--- config.mk ---
export PLATFORM = asap7
export DESIGN_NAME = mux_ctrl_seq
export DESIGN_NICKNAME = d
export VERILOG_FILES = /design/src/rtl/mux_ctrl_pkg.sv /design/src/rtl/skp_timer.sv /design/src/rtl/mux_ctrl_seq.sv
export SDC_FILE = /design/constraint.sdc
export NUM_CORES = 1
export LEC_CHECK = 0
export ABC_AREA = 1
export BUFFER_PORTS_ARGS = -buffer_cell BUFx2_ASAP7_75t_R
export CORE_ASPECT_RATIO = 0.7
export CORE_UTILIZATION = 35
export CORNER = BC
export DETAILED_ROUTE_END_ITERATION = 8
export SETUP_SLACK_MARGIN = 2.0
export SLEW_MARGIN = 20
export SYNTH_ARGS = -nofsm -noshare
export SYNTH_HDL_FRONTEND = slang
export SYNTH_SLANG_ARGS = --single-unit
export TNS_END_PERCENT = 20
--- constraint.sdc ---
# times in ps, capacitances in fF
create_clock -name clk -period 250 [get_ports clk]
set_clock_uncertainty 15 [all_clocks]
set_input_delay 0 -clock clk [delete_from_list [all_inputs] [get_ports clk]]
set_output_delay 0 -clock clk [all_outputs]
set_load 3 [all_outputs]
--- src/rtl/mux_ctrl_pkg.sv ---
// Shared definitions for the TX symbol sequencer: mux select codes, FSM states
// and the ordered-set length.
package mux_ctrl_pkg;

    localparam logic [3:0] SelData = 4'd0;
    localparam logic [3:0] SelCom  = 4'd1;
    localparam logic [3:0] SelPad  = 4'd2;
    localparam logic [3:0] SelSkp  = 4'd3;
    localparam logic [3:0] SelStp  = 4'd4;
    localparam logic [3:0] SelSdp  = 4'd5;
    localparam logic [3:0] SelEnd  = 4'd6;
    localparam logic [3:0] SelEdb  = 4'd7;
    localparam logic [3:0] SelFts  = 4'd8;
    localparam logic [3:0] SelIdl  = 4'd9;

    localparam int unsigned OsLen = 4;

    typedef enum logic [2:0] {
        StLidle,
        StPktStart,
        StPktData,
        StPktEnd,
        StSkpOs,
        StFtsOs,
        StEios,
        StEidle
    } state_e;

endpackage

--- src/rtl/skp_timer.sv ---
// SKP interval timer: free-running wrap counter that raises a sticky pending
// flag on each wrap; both are held at zero while hold is asserted.
module skp_timer #(
    parameter int unsigned SKP_INTERVAL = 1180,
    parameter int unsigned SKP_CW       = 11
) (
    input  logic clk,
    input  logic reset_L,
    input  logic hold,
    input  logic clr_pend,
    output logic skp_pend
);

    logic [SKP_CW-1:0] cnt_q, cnt_d;
    logic              pend_q, pend_d;
    logic              wrap;

    always_comb begin
        wrap   = (cnt_q == SKP_CW'(SKP_INTERVAL - 1));
        cnt_d  = wrap ? '0 : cnt_q + SKP_CW'(1);
        // A fresh expiry wins over a clear issued in the same cycle.
        pend_d = wrap ? 1'b1 : (clr_pend ? 1'b0 : pend_q);
        if (hold) begin
            cnt_d  = '0;
            pend_d = 1'b0;
        end
    end

    always_ff @(posedge clk or negedge reset_L) begin
        if (!reset_L) begin
            cnt_q  <= '0;
            pend_q <= 1'b0;
        end else begin
            cnt_q  <= cnt_d;
            pend_q <= pend_d;
        end
    end

    assign skp_pend = pend_q;

endmodule

--- src/rtl/mux_ctrl_seq.sv ---
// TX symbol sequencer: frames packets, inserts SKP/FTS/EIOS ordered sets and
// logical idle, and drives the registered K-code mux select, enable and data.
module mux_ctrl_seq
    import mux_ctrl_pkg::*;
#(
    parameter int unsigned SKP_INTERVAL = 1180,
    parameter int unsigned SKP_CW       = 11
) (
    input  logic       clk,
    input  logic       reset_L,
    input  logic       pkt_valid,
    input  logic [7:0] pkt_data,
    input  logic       pkt_last,
    input  logic       pkt_dllp,
    input  logic       pkt_nullify,
    output logic       pkt_ready,
    output logic       pkt_abort,
    input  logic       fts_req,
    input  logic [7:0] n_fts,
    output logic       fts_done,
    input  logic       eidle_req,
    output logic [3:0] S,
    output logic       enb,
    output logic [7:0] mux_data
);

    state_e     state_q, state_d;
    logic [1:0] idx_q, idx_d;
    logic [7:0] fts_cnt_q, fts_cnt_d;
    logic       end_edb_q, end_edb_d;
    logic [3:0] s_q, s_d;
    logic       enb_q, enb_d;
    logic [7:0] data_q, data_d;
    logic       abort_q, abort_d;
    logic       done_q, done_d;

    logic       skp_pend, clr_pend;
    logic       at_bnd, os_last, fts_dec;
    logic [7:0] fts_left;

    skp_timer #(
        .SKP_INTERVAL(SKP_INTERVAL),
        .SKP_CW      (SKP_CW)
    ) u_skp_timer (
        .clk     (clk),
        .reset_L (reset_L),
        .hold    (state_q == StEidle),
        .clr_pend(clr_pend),
        .skp_pend(skp_pend)
    );

    always_comb begin
        state_d   = state_q;
        idx_d     = '0;
        end_edb_d = end_edb_q;
        s_d       = SelData;
        enb_d     = 1'b1;
        data_d    = '0;
        abort_d   = 1'b0;
        done_d    = 1'b0;
        at_bnd    = 1'b0;
        os_last   = (idx_q == 2'(OsLen - 1));
        // fts_cnt_q counts ordered sets not yet finished, including the active one.
        fts_dec   = (state_q == StFtsOs) && os_last;
        fts_left  = fts_cnt_q - 8'(fts_dec);
        fts_cnt_d = fts_left;
        if (fts_req && (n_fts != 8'd0) && (fts_cnt_q == 8'd0)) begin
            fts_cnt_d = n_fts;
        end

        unique case (state_q)
            StLidle: at_bnd = 1'b1;
            StPktStart: begin
                s_d     = pkt_dllp ? SelSdp : SelStp;
                state_d = StPktData;
            end
            StPktData: begin
                if (pkt_valid) begin
                    data_d = pkt_data;
                    if (pkt_last) begin
                        state_d   = StPktEnd;
                        end_edb_d = pkt_nullify;
                    end
                end else begin
                    s_d     = SelEdb;
                    abort_d = 1'b1;
                    at_bnd  = 1'b1;
                end
            end
            StPktEnd: begin
                s_d    = end_edb_q ? SelEdb : SelEnd;
                at_bnd = 1'b1;
            end
            StSkpOs: begin
                s_d    = (idx_q == 2'd0) ? SelCom : SelSkp;
                idx_d  = idx_q + 2'd1;
                at_bnd = os_last;
            end
            StFtsOs: begin
                s_d    = (idx_q == 2'd0) ? SelCom : SelFts;
                idx_d  = idx_q + 2'd1;
                at_bnd = os_last;
                done_d = fts_dec && (fts_left == 8'd0);
            end
            StEios: begin
                s_d   = (idx_q == 2'd0) ? SelCom : SelIdl;
                idx_d = idx_q + 2'd1;
                if (os_last) state_d = StEidle;
            end
            StEidle: begin
                enb_d = 1'b0;
                if (!eidle_req) state_d = StLidle;
            end
            default: state_d = StLidle;
        endcase

        if (at_bnd) begin
            if (skp_pend)               state_d = StSkpOs;
            else if (eidle_req)         state_d = StEios;
            else if (fts_left != 8'd0)  state_d = StFtsOs;
            else if (pkt_valid)         state_d = StPktStart;
            else                        state_d = StLidle;
        end
        clr_pend = at_bnd && skp_pend;
    end

    always_ff @(posedge clk or negedge reset_L) begin
        if (!reset_L) begin
            state_q   <= StLidle;
            idx_q     <= '0;
            fts_cnt_q <= '0;
            end_edb_q <= 1'b0;
            s_q       <= '0;
            enb_q     <= 1'b0;
            data_q    <= '0;
            abort_q   <= 1'b0;
            done_q    <= 1'b0;
        end else begin
            state_q   <= state_d;
            idx_q     <= idx_d;
            fts_cnt_q <= fts_cnt_d;
            end_edb_q <= end_edb_d;
            s_q       <= s_d;
            enb_q     <= enb_d;
            data_q    <= data_d;
            abort_q   <= abort_d;
            done_q    <= done_d;
        end
    end

    assign pkt_ready = (state_q == StPktData);
    assign pkt_abort = abort_q;
    assign fts_done  = done_q;
    assign S         = s_q;
    assign enb       = enb_q;
    assign mux_data  = data_q;

endmodule
Word-level counts from Yosys, hierarchy flattened:

Cells that the tools add are included.

* add/sub/neg operators: 3
* eq/ne operators: 13
* multiplexer cells: 31
* reduce and logical (&&, ||, !) cells: 18

Operators with widths (count)
* 2-to-1 mux 3 bit: 9
* 2-to-1 mux 8 bit: 3
* case mux 4 bit (6 select lines): 1
* 2-to-1 mux 11 bit: 2
* logical NOT 8 bit: 2
* nonzero test 8 bit: 2
* == test 3 bit (second input constant): 4
* case mux 3 bit (4 select lines): 1
* adder 11 x 1 -> 11 bit (second input constant): 1
* == test 11 bit (second input constant): 1
* 2-to-1 mux 1 bit: 10
* 2-to-1 mux 4 bit: 2
* subtractor 8 x 1 -> 8 bit: 1
* == test 3 x 2 -> 1 bit (second input constant): 2
* inequality test 3 x 2 -> 1 bit (second input constant): 2
* inequality test 3 bit (second input constant): 2
* logical AND 1 bit: 5
* AND reduction 5 bit: 1
* nonzero test 5 bit: 1
* 2-to-1 mux 2 bit: 2
* OR reduction 2 bit: 2
* == test 3 x 1 -> 1 bit (second input constant): 1
* logical NOT 3 bit: 1
* case mux 1 bit (3 select lines): 1
* 6 further kinds: 6

* register bits after elaboration: 41
* input port bits: 24
* word-level logic and storage cells: 76

Depth between registers and ports, before layout:

Gate-level depths: netlist of run 1.

* depth after elaboration: 8
* depth in mapped cells: 10

Modules after synthesis:

A second synthesis of run 1 with hierarchy kept.

* cells, all modules: 251
* area total of the unflattened synthesis: 35.356 µm²

Modules (own cells, without submodules)
* mux_ctrl_seq: instances 1, cells each 179, area an instance 24.961 µm², sequential area each 10.993 µm²
* skp_timer: instances 1, cells each 72, area an instance 10.396 µm², sequential area each 4.549 µm²

Worst setup path after synthesis of run 1:

OpenSTA, ideal clock, no wires.

* path kind: reg2reg
* start point: register state_q[1]
* end point: register state_q[2]
* arrival: 173.6 ps
* data required time: 220.0 ps
* setup slack: 46.5 ps
* cell stages (with the launch flop): 9
* path buffers: 1
* period minus slack after synthesis: 203.5 ps
* cells stage by stage: DFFASRHQNx1 BUFx6f INVx8 OA211x2 NOR2x2 OAI21x1 AOI21x1 OAI21x1 NAND2x2

* cells in the longest elaborated chain, start to end: 8
* elaborated cells between the ends (all ways): 25
* classes of those cells: add/sub: 1; eq/ne: 11; mux: 6; reduce/logical: 7

Ends and longest elaborated chain
* start, declared: RTL line mux_ctrl_seq.sv:27 `state_e state_q, state_d;`
* start signal, assigned: RTL line mux_ctrl_seq.sv:129 `state_q <= StLidle;`
* start signal, assigned: RTL line mux_ctrl_seq.sv:139 `state_q <= state_d;`
* == test 3 bit: RTL line mux_ctrl_seq.sv:64, mux_ctrl_seq.sv:71
* logical AND 1 bit: RTL line mux_ctrl_seq.sv:64 `fts_dec = (state_q == StFtsOs) && os_last;`
* subtractor 8 x 1 -> 8 bit: RTL line mux_ctrl_seq.sv:65 `fts_left = fts_cnt_q - 8'(fts_dec);`
* nonzero test 8 bit: RTL line mux_ctrl_seq.sv:120 `else if (fts_left != 8'd0) state_d = StFtsOs;`
* 2-to-1 mux 3 bit: RTL line mux_ctrl_seq.sv:120
* 2-to-1 mux 3 bit: RTL line mux_ctrl_seq.sv:119 `else if (eidle_req) state_d = StEios;`
* 2-to-1 mux 3 bit: RTL line mux_ctrl_seq.sv:118 `if (skp_pend) state_d = StSkpOs;`
* 2-to-1 mux 3 bit: RTL line mux_ctrl_seq.sv:117 `if (at_bnd) begin`

Several ways; a longest one is shown, not always the timed one.
A chain may end at the register's enable or synchronous reset.

Final worst setup path of run 1:

* start point: register state_q[2]
* end point: register state_q[1]

* cells in the longest elaborated chain, start to end: 5
* elaborated cells between the ends (all ways): 19
* classes of those cells: eq/ne: 11; mux: 3; reduce/logical: 5

Ends and longest elaborated chain
* == test 3 x 2 -> 1 bit (tied with other cells): RTL line mux_ctrl_seq.sv:71 `unique case (state_q)`
* OR reduction 2 bit (no source line)
* case mux 1 bit (3 select lines): RTL line mux_ctrl_seq.sv:71
* inequality test 3 bit (no source line) (tied with other cells)
* AND reduction 5 bit (no source line)

Several ways; a longest one is shown, not always the timed one.

==> metrics.md, run 1 <==
| Metric | Value |
|---|---|
| Instance count of the mapped netlist | 245 |
| Worst slew pin tran | 137.5 ps |
| Routed WL per cell | 1.384 microns |
| Final WL | 663 microns |
| Adder-cell area share of the yosys netlist | 0% |
| Clk pwr share | 15.5% |
| Most frequent cells in the layout | 126 x BUFx2, 46 x INVx1, 41 x DFFASRHQNx1, 41 x TIEHIx1, 38 x AND3x1 |
| Clk root buf | BUFx4 |
| Total GRT Usage | 6.111% |
| Chip height | 10.25 microns |
| Xor/xnor share of the synthesized area | 1.414% |
| Startpoint Class | flip-flop |
| Slowest-stage cell, CP | DFFASRHQNx1 |
| Post-CTS Setup Bufs | 0 |
| # H-tree levels | 2 |
| First-pass GRT wire length | 1137 microns |
| Clock-pin slew on the worst setup and hold paths | 19 ps |
| Final Cell Area | 47.59 sq um |
| P_sw | 0.5124 mW |
| Std cell rows | 30 |
| Sequential share of the synthesized area | 45.69% |
| Worst VDD drop | 0.006100 V |
| Final Wtd Congestion | 0.5508 |
| # diodes | 0 |
| CTS Sinks | 41 |
| Crit-path max cell delay | 61 ps |
| Die area | 141.2 sq um |
| Worst path required time | 264 ps |
| Worst hold slack | -1.038 ps |
| Maximum fanout along the worst path | 5 |
| Share of post-route cells with drive strength above 1 | 41.77% |
| Fin Setup TNS | 0 ps |
| Core Footprint | 94.92 sq um |
| Crit path arrival time | 245 ps |
| Routed vias/inst | 5.591 |
| CP Cell Sequence | OA211x2 -> NOR2x2 -> OAI21x1 -> AOI21x1 -> AOI21x1 -> NAND2x2 -> BUFx2 |
| Synth warn | 1 |
| Initial DRC Count | 65 |
| Top-Level Pins | 40 |
| Remaining global-route overflow | 0 |
| Worst-skew pair later-pin latency | 42 ps |
| Cell mode on critical path | AOI21x1 |
| Port Buffer Count | 39 |
| Cell area after synthesis | 34.02 sq um |
| Worst Path Class, Setup | reg2reg |
| Area grow syn2layout | 39.91% |
| Seq pwr share | 29.7% |
| Post-synthesis simple-gate area fraction | 32.10% |
| Largest net degree at the start of global routing | 42 |
| Clock buffer depth | 2 |
| Final hold vios | 2 |
| Status | finished with violations |
| Combinational share of power | 54.8% |
| Final ANT Viol Nets | 0 |
| Worst Hold Class | in2async |
| CTS tree | built |
| Max_cap viols | 0 |
| Post_cts resized | 0 |
| Final Net Count | 442 |
| Largest family of logic cells by synthesized area | simple AND/OR/NAND/NOR gates |
| First-pass DRT Iterations | 3 |
| Flops & latches, synth | 41 |
| Fin. max-slew vios | 0 |
| Internal Power | 0.7263 mW |
| Synth cell types | 35 |
| Compound-Gate Fraction of Synth Area | 11.57% |
| Synthesized area per cell | 0.1388 sq um |
| Fin crit share | 92.47% |
| Total number of vias | 2,678 |
| Net Sw Frac | 41.37% |
| DRC viols | 0 |
| P_leak | 24.62 nW |
| Cts bufs inserted | 5 |
| Number of setup violations in the final report | 0 |
| Placed cell areas | 40.15 sq um |
| Post-DP HPWL | 472.2 microns |
| RSZ-0062 raised after global routing | false |
| Crit end category | flip-flop |
| Tmin final | 231.2 ps |
| Slew HR | 57.02% |
| Pwr Density | 26,030 nW/um^2 |
| Vias in the first global route | 2,592 |
| Die W | 13.78 microns |
| Failing checks | hold timing |
| Initial Utilization | 35.84% |
| F_max | 4326 MHz |
| Commonest non-fill, non-tap cell in the layout | BUFx2 |
[power groups by stage]
stage | logic (mW) | clock network (mW) | registers (mW)
floorplan | 0.554 | 0 | 0.363
detailed placement | 0.620 | 0 | 0.375
finish | 0.679 | 0.192 | 0.368
global placement | 0.619 | 0 | 0.374
CTS | 0.680 | 0.195 | 0.369
global route | 0.711 | 0.202 | 0.373
[metal layers]
metal  track usage (%)  wire length (microns)
M4               1.977                     43
M6                   0                      0
M7                   0                      0
M3               11.71                    291
M5               1.149                     14
M2               14.82                    314
[flip-flops by register name, summed over array words and instances, names as in the netlist]
signal,count
end_edb_q,1
state_q,3
pkt_abort,1
fts_done,1
u_skp_timer.cnt_q,11
S,4
idx_q,2
fts_cnt_q,8
enb,1
u_skp_timer.skp_pend,1
mux_data,8
[cells by family after synthesis]
logic type / Yosys count
flops: 41
compound gates: 38
other cells: 1
xor+xnor: 3
simple gates: 106
buf+inv: 56
[final timing paths]
check	startpoint	endpoint	slack (ps)	cells after the start
setup / recovery	state_q[2]	state_q[1]	19	7
hold / removal	reset_L	u_skp_timer.cnt_q[10]	-1	4
setup reg to reg	state_q[2]	state_q[1]	19	7
hold reg to reg	u_skp_timer.cnt_q[1]	u_skp_timer.cnt_q[1]	36	2
max in group asynchronous	reset_L	mux_data[6]	190	4
min in group clk	pkt_valid	mux_data[5]	2	5
[cells in the mapped netlist, drive strengths merged]
cell / count / area (sq um)
OA211: 1 / 0.1166
BUF: 5 / 0.6415
AOI211: 1 / 0.1750
AND4: 3 / 0.3062
NAND3: 7 / 1.123
OR5: 1 / 0.1166
XNOR2: 1 / 0.1604
AOI21: 6 / 0.6998
AND3: 39 / 3.426
DFFASRHQN: 41 / 15.54
XOR2: 2 / 0.3208
AND5: 2 / 0.2333
TIEHI: 1 / 0.04374
OR3: 1 / 0.08748
INV: 51 / 2.449
OA21: 7 / 0.7144
OAI21: 7 / 0.8165
NOR2: 22 / 2.158
NOR3: 3 / 0.6124
OR4: 4 / 0.4082
AND2: 9 / 0.9040
AO21: 16 / 1.414
NAND2: 15 / 1.545
[final cells by class]
cell class | count | area [sq um]
multi-input cells | 147 | 15.34
repair buffers | 131 | 9.623
flip-flops and latches | 41 | 15.54
fillers | 495 | 47.33
inverters | 51 | 2.449
tie cells | 41 | 1.793
well taps | 60 | 1.750
clock buffers | 8 | 1.094
[critical path, delay by kind of cell, from the launching register on]
family,cells,cell delay (ps)
simple gates,2,20
flops,1,61
buf+inv,1,13
compound gates,4,107
[per-stage QoR]
step	cells	utilization, %	worst slack, ps	hold slack (ps)	power (mW)
after global placement	384	42.30	33.49	-2.946	0.9927
after global routing	479	50.14	12.27	1.759	1.285
after floorplan	285	-	46.46	-31.90	0.9164
final	479	50.14	18.82	-1.038	1.239
after CTS	479	50.14	19.76	0.4126	1.244
after detailed placement	384	42.30	31.95	-2.816	0.9944
[what timing repair did]
item	in CTS	in global routing
hold endpoints to repair	63	0
endpoints found under the setup margin	0	0
hold buffers	87	0
Power figures use the tool's default switching activity.
==> run 2: changes to the inputs <==
==> constraint.sdc (replaced) <==
# times in ps, capacitances in fF
create_clock -name clk -period 250 [get_ports clk]
set_clock_uncertainty 15 [all_clocks]
set_input_delay 50 -clock clk [delete_from_list [all_inputs] [get_ports clk]]
set_output_delay 50 -clock clk [all_outputs]
set_load 3 [all_outputs]
==> metrics.md, run 2 (synthesis gave the netlist of run 1 again) <==
| Metric | Value |
|---|---|
| Largest net degree at the start of global routing | 42 (unchanged) |
| CTS Sinks | 41 (unchanged) |
| Top-Level Pins | 40 (unchanged) |
| Max_cap viols | 0 (unchanged) |
| Hold Crit Depth | 2 |
| Die area | 141.2 sq um (unchanged) |
| # fillers | 503 (was 495) |
| Status | complete, no violations (was finished with violations) |
| Storage element area | 15.54 sq um (unchanged) |
| Fin Setup TNS | 0 ps (unchanged) |
| Cts bufs inserted | 5 (unchanged) |
| First-pass GRT wire length | 1028 microns (was 1137 microns) |
| Initial DRC Count | 33 (was 65) |
| # H-tree levels | 2 (unchanged) |
| Multi-input gate area | 15.34 sq um (unchanged) |
| Slew HR | 58.34% (was 57.02%) |
| Final Net Count | 356 (was 442) |
| Commonest non-fill, non-tap cell in the layout | INVx1 (was BUFx2) |
| Non-Filler Instances | 393 (was 479) |
| CTS tree | built (unchanged) |
| Worst Slack Setup Final | 14.11 ps (was 18.82 ps) |
| Post-Route Utilization | 43.16% (was 50.14%) |
| Initial Utilization | 35.84% (unchanged) |
| Remaining global-route overflow | 0 (unchanged) |
| Std cell rows | 30 (unchanged) |
| Fin. max-slew vios | 0 (unchanged) |
| Maximum fanout along the worst path | 6 (was 5) |
| First-pass DRT Iterations | 3 (unchanged) |
| CP Cell Sequence | BUFx3 -> AND3x1 -> BUFx2 (was OA211x2 -> NOR2x2 -> OAI21x1 -> AOI21x1 -> AOI21x1 -> NAND2x2 -> BUFx2) |
| Placed cell areas | 40.24 sq um (was 40.15 sq um) |
| Routed WL per cell | 1.595 microns (was 1.384 microns) |
| Slowest-stage cell, CP | DFFASRHQNx1 (unchanged) |
| # diodes | 0 (unchanged) |
| Total GRT Usage | 5.686% (was 6.111%) |
| F_max | 4239 MHz (was 4326 MHz) |
| Worst path required time | 185 ps (was 264 ps) |
| Fin crit share | 94.35% (was 92.47%) |
| Most frequent cells in the layout | 46 x INVx1, 42 x BUFx2, 41 x DFFASRHQNx1, 41 x TIEHIx1, 38 x AND3x1 (was 126 x BUFx2, 46 x INVx1, 41 x DFFASRHQNx1, 41 x TIEHIx1, 38 x AND3x1) |
| Worst hold slack | 1.803 ps (was -1.038 ps) |
| Core Footprint | 94.92 sq um (unchanged) |
| Startpoint Class | flip-flop (unchanged) |
| Tmin final | 235.9 ps (was 231.2 ps) |
| Vias in the first global route | 2,156 (was 2,592) |
| Share of post-route cells with drive strength above 1 | 26.73% (was 41.77%) |
| Final Wtd Congestion | 0.5538 (was 0.5508) |
| Worst Hold Class | in2reg (was in2async) |
| Crit path arrival time | 171 ps (was 245 ps) |
| Final ANT Viol Nets | 0 (unchanged) |
| Chip height | 10.25 microns (unchanged) |
| Worst r2r path cells | 8 (was 7) |
| Port Buffer Count | 39 (unchanged) |
| WP depth | 3 (was 7) |
| Crit-path max cell delay | 61 ps (about the same) |
| DRC viols | 0 (unchanged) |
| Post-DP HPWL | 488.6 microns (was 472.2 microns) |
| Crit path buf inv count | 2 (was 1) |
| Pwr Density | 27,630 nW/um^2 (was 26,030 nW/um^2) |
| Max FFs per register | 11 (unchanged) |
| Final Cell Area | 40.97 sq um (was 47.59 sq um) |
| Area grow syn2layout | 20.45% (was 39.91%) |
| Biggest register | u_skp_timer.cnt_q (unchanged) |
| Final hold vios | 0 (was 2) |
| Post-CTS Setup Bufs | 0 (unchanged) |
| Final WL | 627 microns (was 663 microns) |
| Total Power | 1.132 mW (was 1.239 mW) |
| Worst Path Class, Setup | reg2out (was reg2reg) |
| RSZ-0062 raised after global routing | false (unchanged) |
| Placement Setup Slack | 29.67 ps (was 31.95 ps) |
| Clock-pin slew on the worst setup and hold paths | 17 ps (was 19 ps) |
| Worst slew pin tran | 133.3 ps (was 137.5 ps) |
| Post-CTS Hold Fix Bufs | 0 (was 87) |
| Routed vias/inst | 5.995 (was 5.591) |
| Number of setup violations in the final report | 0 (unchanged) |
| P_leak | 19.98 nW (was 24.62 nW) |
| Worst VDD drop | 0.005771 V (was 0.006100 V) |
| Crit path max-delay family | flip-flops (was compound AO/OA/AOI/OAI gates) |
| Clk root buf | BUFx4 (unchanged) |
| Total number of vias | 2,356 (was 2,678) |
| Worst-skew pair later-pin latency | 42 ps (about the same) |
| Inst Count DP | 385 (was 384) |
| Crit end category | primary output (was flip-flop) |
| Die W | 13.78 microns (unchanged) |
| Clock buffer depth | 2 (unchanged) |
| Post_cts resized | 0 (unchanged) |
==> run 2: area by class of cell <==
cell class	count	area share [%]
Sequential cell	41	37.94
Multi-Input combinational cell	147	37.44
Timing Repair Buffer	45	8.221
Inverter	51	5.979
Tie cell	41	4.377
Tap cell	60	4.270
Clock buffer	8	1.779
==> run 2: worst register-to-register path, stage delays in order, from the launching register on <==
cell	delay, ps
DFFASRHQNx1	46
BUFx3	21
INVx3	11
OA211x2	29
NOR2x2	12
OAI21x1	22
AOI21x1	30
OAI21x1	15
NAND2x2	11
==> run 2: report_power, final <==
group	internal (mW)	total [mW]	switching [mW]
Clock	0.0634	0.141	0.0781
Combinational	0.266	0.622	0.356
Sequential	0.305	0.369	0.0636
Total	0.634	1.13	0.498
==> run 2: path summary, 6_finish.rpt <==
check | from | to | slack [ps]
max in group asynchronous | reset_L | mux_data[4] | 177
max reg2reg | state_q[0] | state_q[2] | 26
min reg2reg | end_edb_q | end_edb_q | 35
min in group asynchronous | reset_L | u_skp_timer.cnt_q[10] | 16
min | pkt_data[6] | mux_data[6] | 2
max | state_q[2] | pkt_ready | 14
==> run 2: metal layers <==
metal / GRT usage [%] / wire, microns / vias up
M2: 14.29 / 298 / 1314
M6: 0 / 0 / 0
M1: - / - / 922
M7: 0 / 0 / -
M4: 2.172 / 52 / 20
M3: 10.09 / 261 / 100
M5: 1.211 / 14 / 0
==> run 3: changes to the inputs <==
RECOVER_POWER = 100   (was not set)
==> metrics.md, run 3 (synthesis gave the netlist of run 1 again) <==
| Metric | Value |
|---|---|
| Total GRT Usage | 5.686% (unchanged) |
| Total number of vias | 2,322 (was 2,356) |
| Clk root buf | BUFx4 (unchanged) |
| P_leak | 19.38 nW (was 19.98 nW) |
| Final hold vios | 0 (unchanged) |
| Max FFs per register | 11 (unchanged) |
| Final Cell Area | 40.58 sq um (was 40.97 sq um) |
| First-pass GRT wire length | 1028 microns (unchanged) |
| Status | complete, no violations (unchanged) |
| Max_cap viols | 0 (unchanged) |
| Worst slew pin tran | 133.5 ps (was 133.3 ps) |
| Worst hold slack | 1.710 ps (was 1.803 ps) |
| Worst VDD drop | 0.005742 V (was 0.005771 V) |
| Remaining global-route overflow | 0 (unchanged) |
| Post-DP HPWL | 488.6 microns (unchanged) |
| First-pass DRT Iterations | 3 (unchanged) |
| Crit path arrival time | 173 ps (was 171 ps) |
| Largest net degree at the start of global routing | 42 (unchanged) |
| Routed WL per cell | 1.585 microns (was 1.595 microns) |
| Placed cell areas | 40.24 sq um (unchanged) |
| Worst-skew pair later-pin latency | 42 ps (about the same) |
| Clock buffer depth | 2 (unchanged) |
| CTS Sinks | 41 (unchanged) |
| Final ANT Viol Nets | 0 (unchanged) |
| Most frequent cells in the layout | 47 x INVx1, 46 x BUFx2, 41 x DFFASRHQNx1, 41 x TIEHIx1, 38 x AND3x1 (was 46 x INVx1, 42 x BUFx2, 41 x DFFASRHQNx1, 41 x TIEHIx1, 38 x AND3x1) |
| Die area | 141.2 sq um (unchanged) |
| Worst path required time | 185 ps (about the same) |
| Share of post-route cells with drive strength above 1 | 25.23% (was 26.73%) |
| Port Buffer Count | 39 (unchanged) |
| Number of setup violations in the final report | 0 (unchanged) |
| Final WL | 623 microns (was 627 microns) |
| Clock-pin slew on the worst setup and hold paths | 17 ps (about the same) |
| Post_cts resized | 0 (unchanged) |
| Fin Setup TNS | 0 ps (unchanged) |
| Cts bufs inserted | 5 (unchanged) |
| Worst Path Class, Setup | reg2out (unchanged) |
| Core Footprint | 94.92 sq um (unchanged) |
| Slew HR | 58.28% (was 58.34%) |
| Crit end category | primary output (unchanged) |
| Chip height | 10.25 microns (unchanged) |
| Die W | 13.78 microns (unchanged) |
| Vias in the first global route | 2,156 (unchanged) |
| Fin. max-slew vios | 0 (unchanged) |
| Std cell rows | 30 (unchanged) |
| Fin crit share | 95.31% (was 94.35%) |
| Biggest register | u_skp_timer.cnt_q (unchanged) |
| # diodes | 0 (unchanged) |
| Initial DRC Count | 32 (was 33) |
| DRC viols | 0 (unchanged) |
| Initial Utilization | 35.84% (unchanged) |
| Routed vias/inst | 5.908 (was 5.995) |
| Final Wtd Congestion | 0.5538 (unchanged) |
| Top-Level Pins | 40 (unchanged) |
| CTS tree | built (unchanged) |
| Maximum fanout along the worst path | 6 (unchanged) |
| Tmin final | 238.3 ps (was 235.9 ps) |
| Post-CTS Hold Fix Bufs | 0 (unchanged) |
| # H-tree levels | 2 (unchanged) |
| F_max | 4197 MHz (was 4239 MHz) |
| Commonest non-fill, non-tap cell in the layout | INVx1 (unchanged) |
| RSZ-0062 raised after global routing | false (unchanged) |
| Inst Count DP | 385 (unchanged) |
| Pwr Density | 27,490 nW/um^2 (was 27,630 nW/um^2) |
| Final Net Count | 356 (unchanged) |
| Startpoint Class | flip-flop (unchanged) |
| Non-Filler Instances | 393 (unchanged) |
| Area grow syn2layout | 19.29% (was 20.45%) |
| Worst Hold Class | in2reg (unchanged) |
| Post-CTS Setup Bufs | 0 (unchanged) |
[run 3: cell types whose count changed in the layout (fill, tap and decap cells not counted)]
| cell | before | now |
|---|---|---|
| BUFx3 | 6 | 2 |
| NAND2x1 | 11 | 13 |
| BUFx2 | 42 | 46 |
| INVx4 | 1 | 0 |
| NAND2x2 | 4 | 2 |
| AND2x2 | 7 | 8 |
| NOR2x1 | 18 | 20 |
| NOR2x2 | 4 | 2 |
| INVx1 | 46 | 47 |
| AND2x4 | 2 | 1 |
[run 3: final cells by class]
cell class / count / area [sq um]
repair buffers: 45 / 3.310
clock buffers: 8 / 0.7290
flip-flops and latches: 41 / 15.54
fillers: 506 / 54.34
tie cells: 41 / 1.793
well taps: 60 / 1.750
inverters: 51 / 2.406
multi-input cells: 147 / 15.05
[run 3: final timing paths]
check / startpoint / end / slack, ps / cells past startpoint
max: state_q[2] / pkt_ready / 12 / 3
min: pkt_data[6] / mux_data[6] / 2 / 2
max reg2reg: fts_cnt_q[1] / fts_cnt_q[6] / 15 / 8
min reg2reg: end_edb_q / end_edb_q / 35 / 2
max in group asynchronous: reset_L / mux_data[4] / 177 / 1
min in group asynchronous: reset_L / u_skp_timer.cnt_q[10] / 16 / 1
[run 3: layer usage]
layer | GRT usage, % | up-vias | wire length, microns
M7 | 0 | - | 0
M6 | 0 | 0 | 0
M5 | 1.211 | 0 | 14
M4 | 2.172 | 20 | 47
M3 | 10.09 | 92 | 260
M2 | 14.29 | 1288 | 301
M1 | - | 922 | -
[run 3: where the power goes]
part	internal [mW]	switching (mW)
clock	0.0634	0.0780
sequential	0.305	0.0631
combinational	0.258	0.348
total	0.626	0.489
[run 3: worst max-delay path, cell delays in order, from the launching register on]
cell         delay [ps]
DFFASRHQNx1          60
BUFx2                26
AND3x1               25
BUFx2                20
[run 3: per-stage QoR]
step,setup slack [ps],power (mW),util [%]
2_1_floorplan,40.71,0.9164,-
3_3_place_gp,33.42,0.9928,42.40
6_report,11.71,1.115,42.75
4_1_cts,13.33,1.139,43.16
3_5_place_dp,29.67,0.9977,42.40
5_1_grt,6.236,1.162,42.75
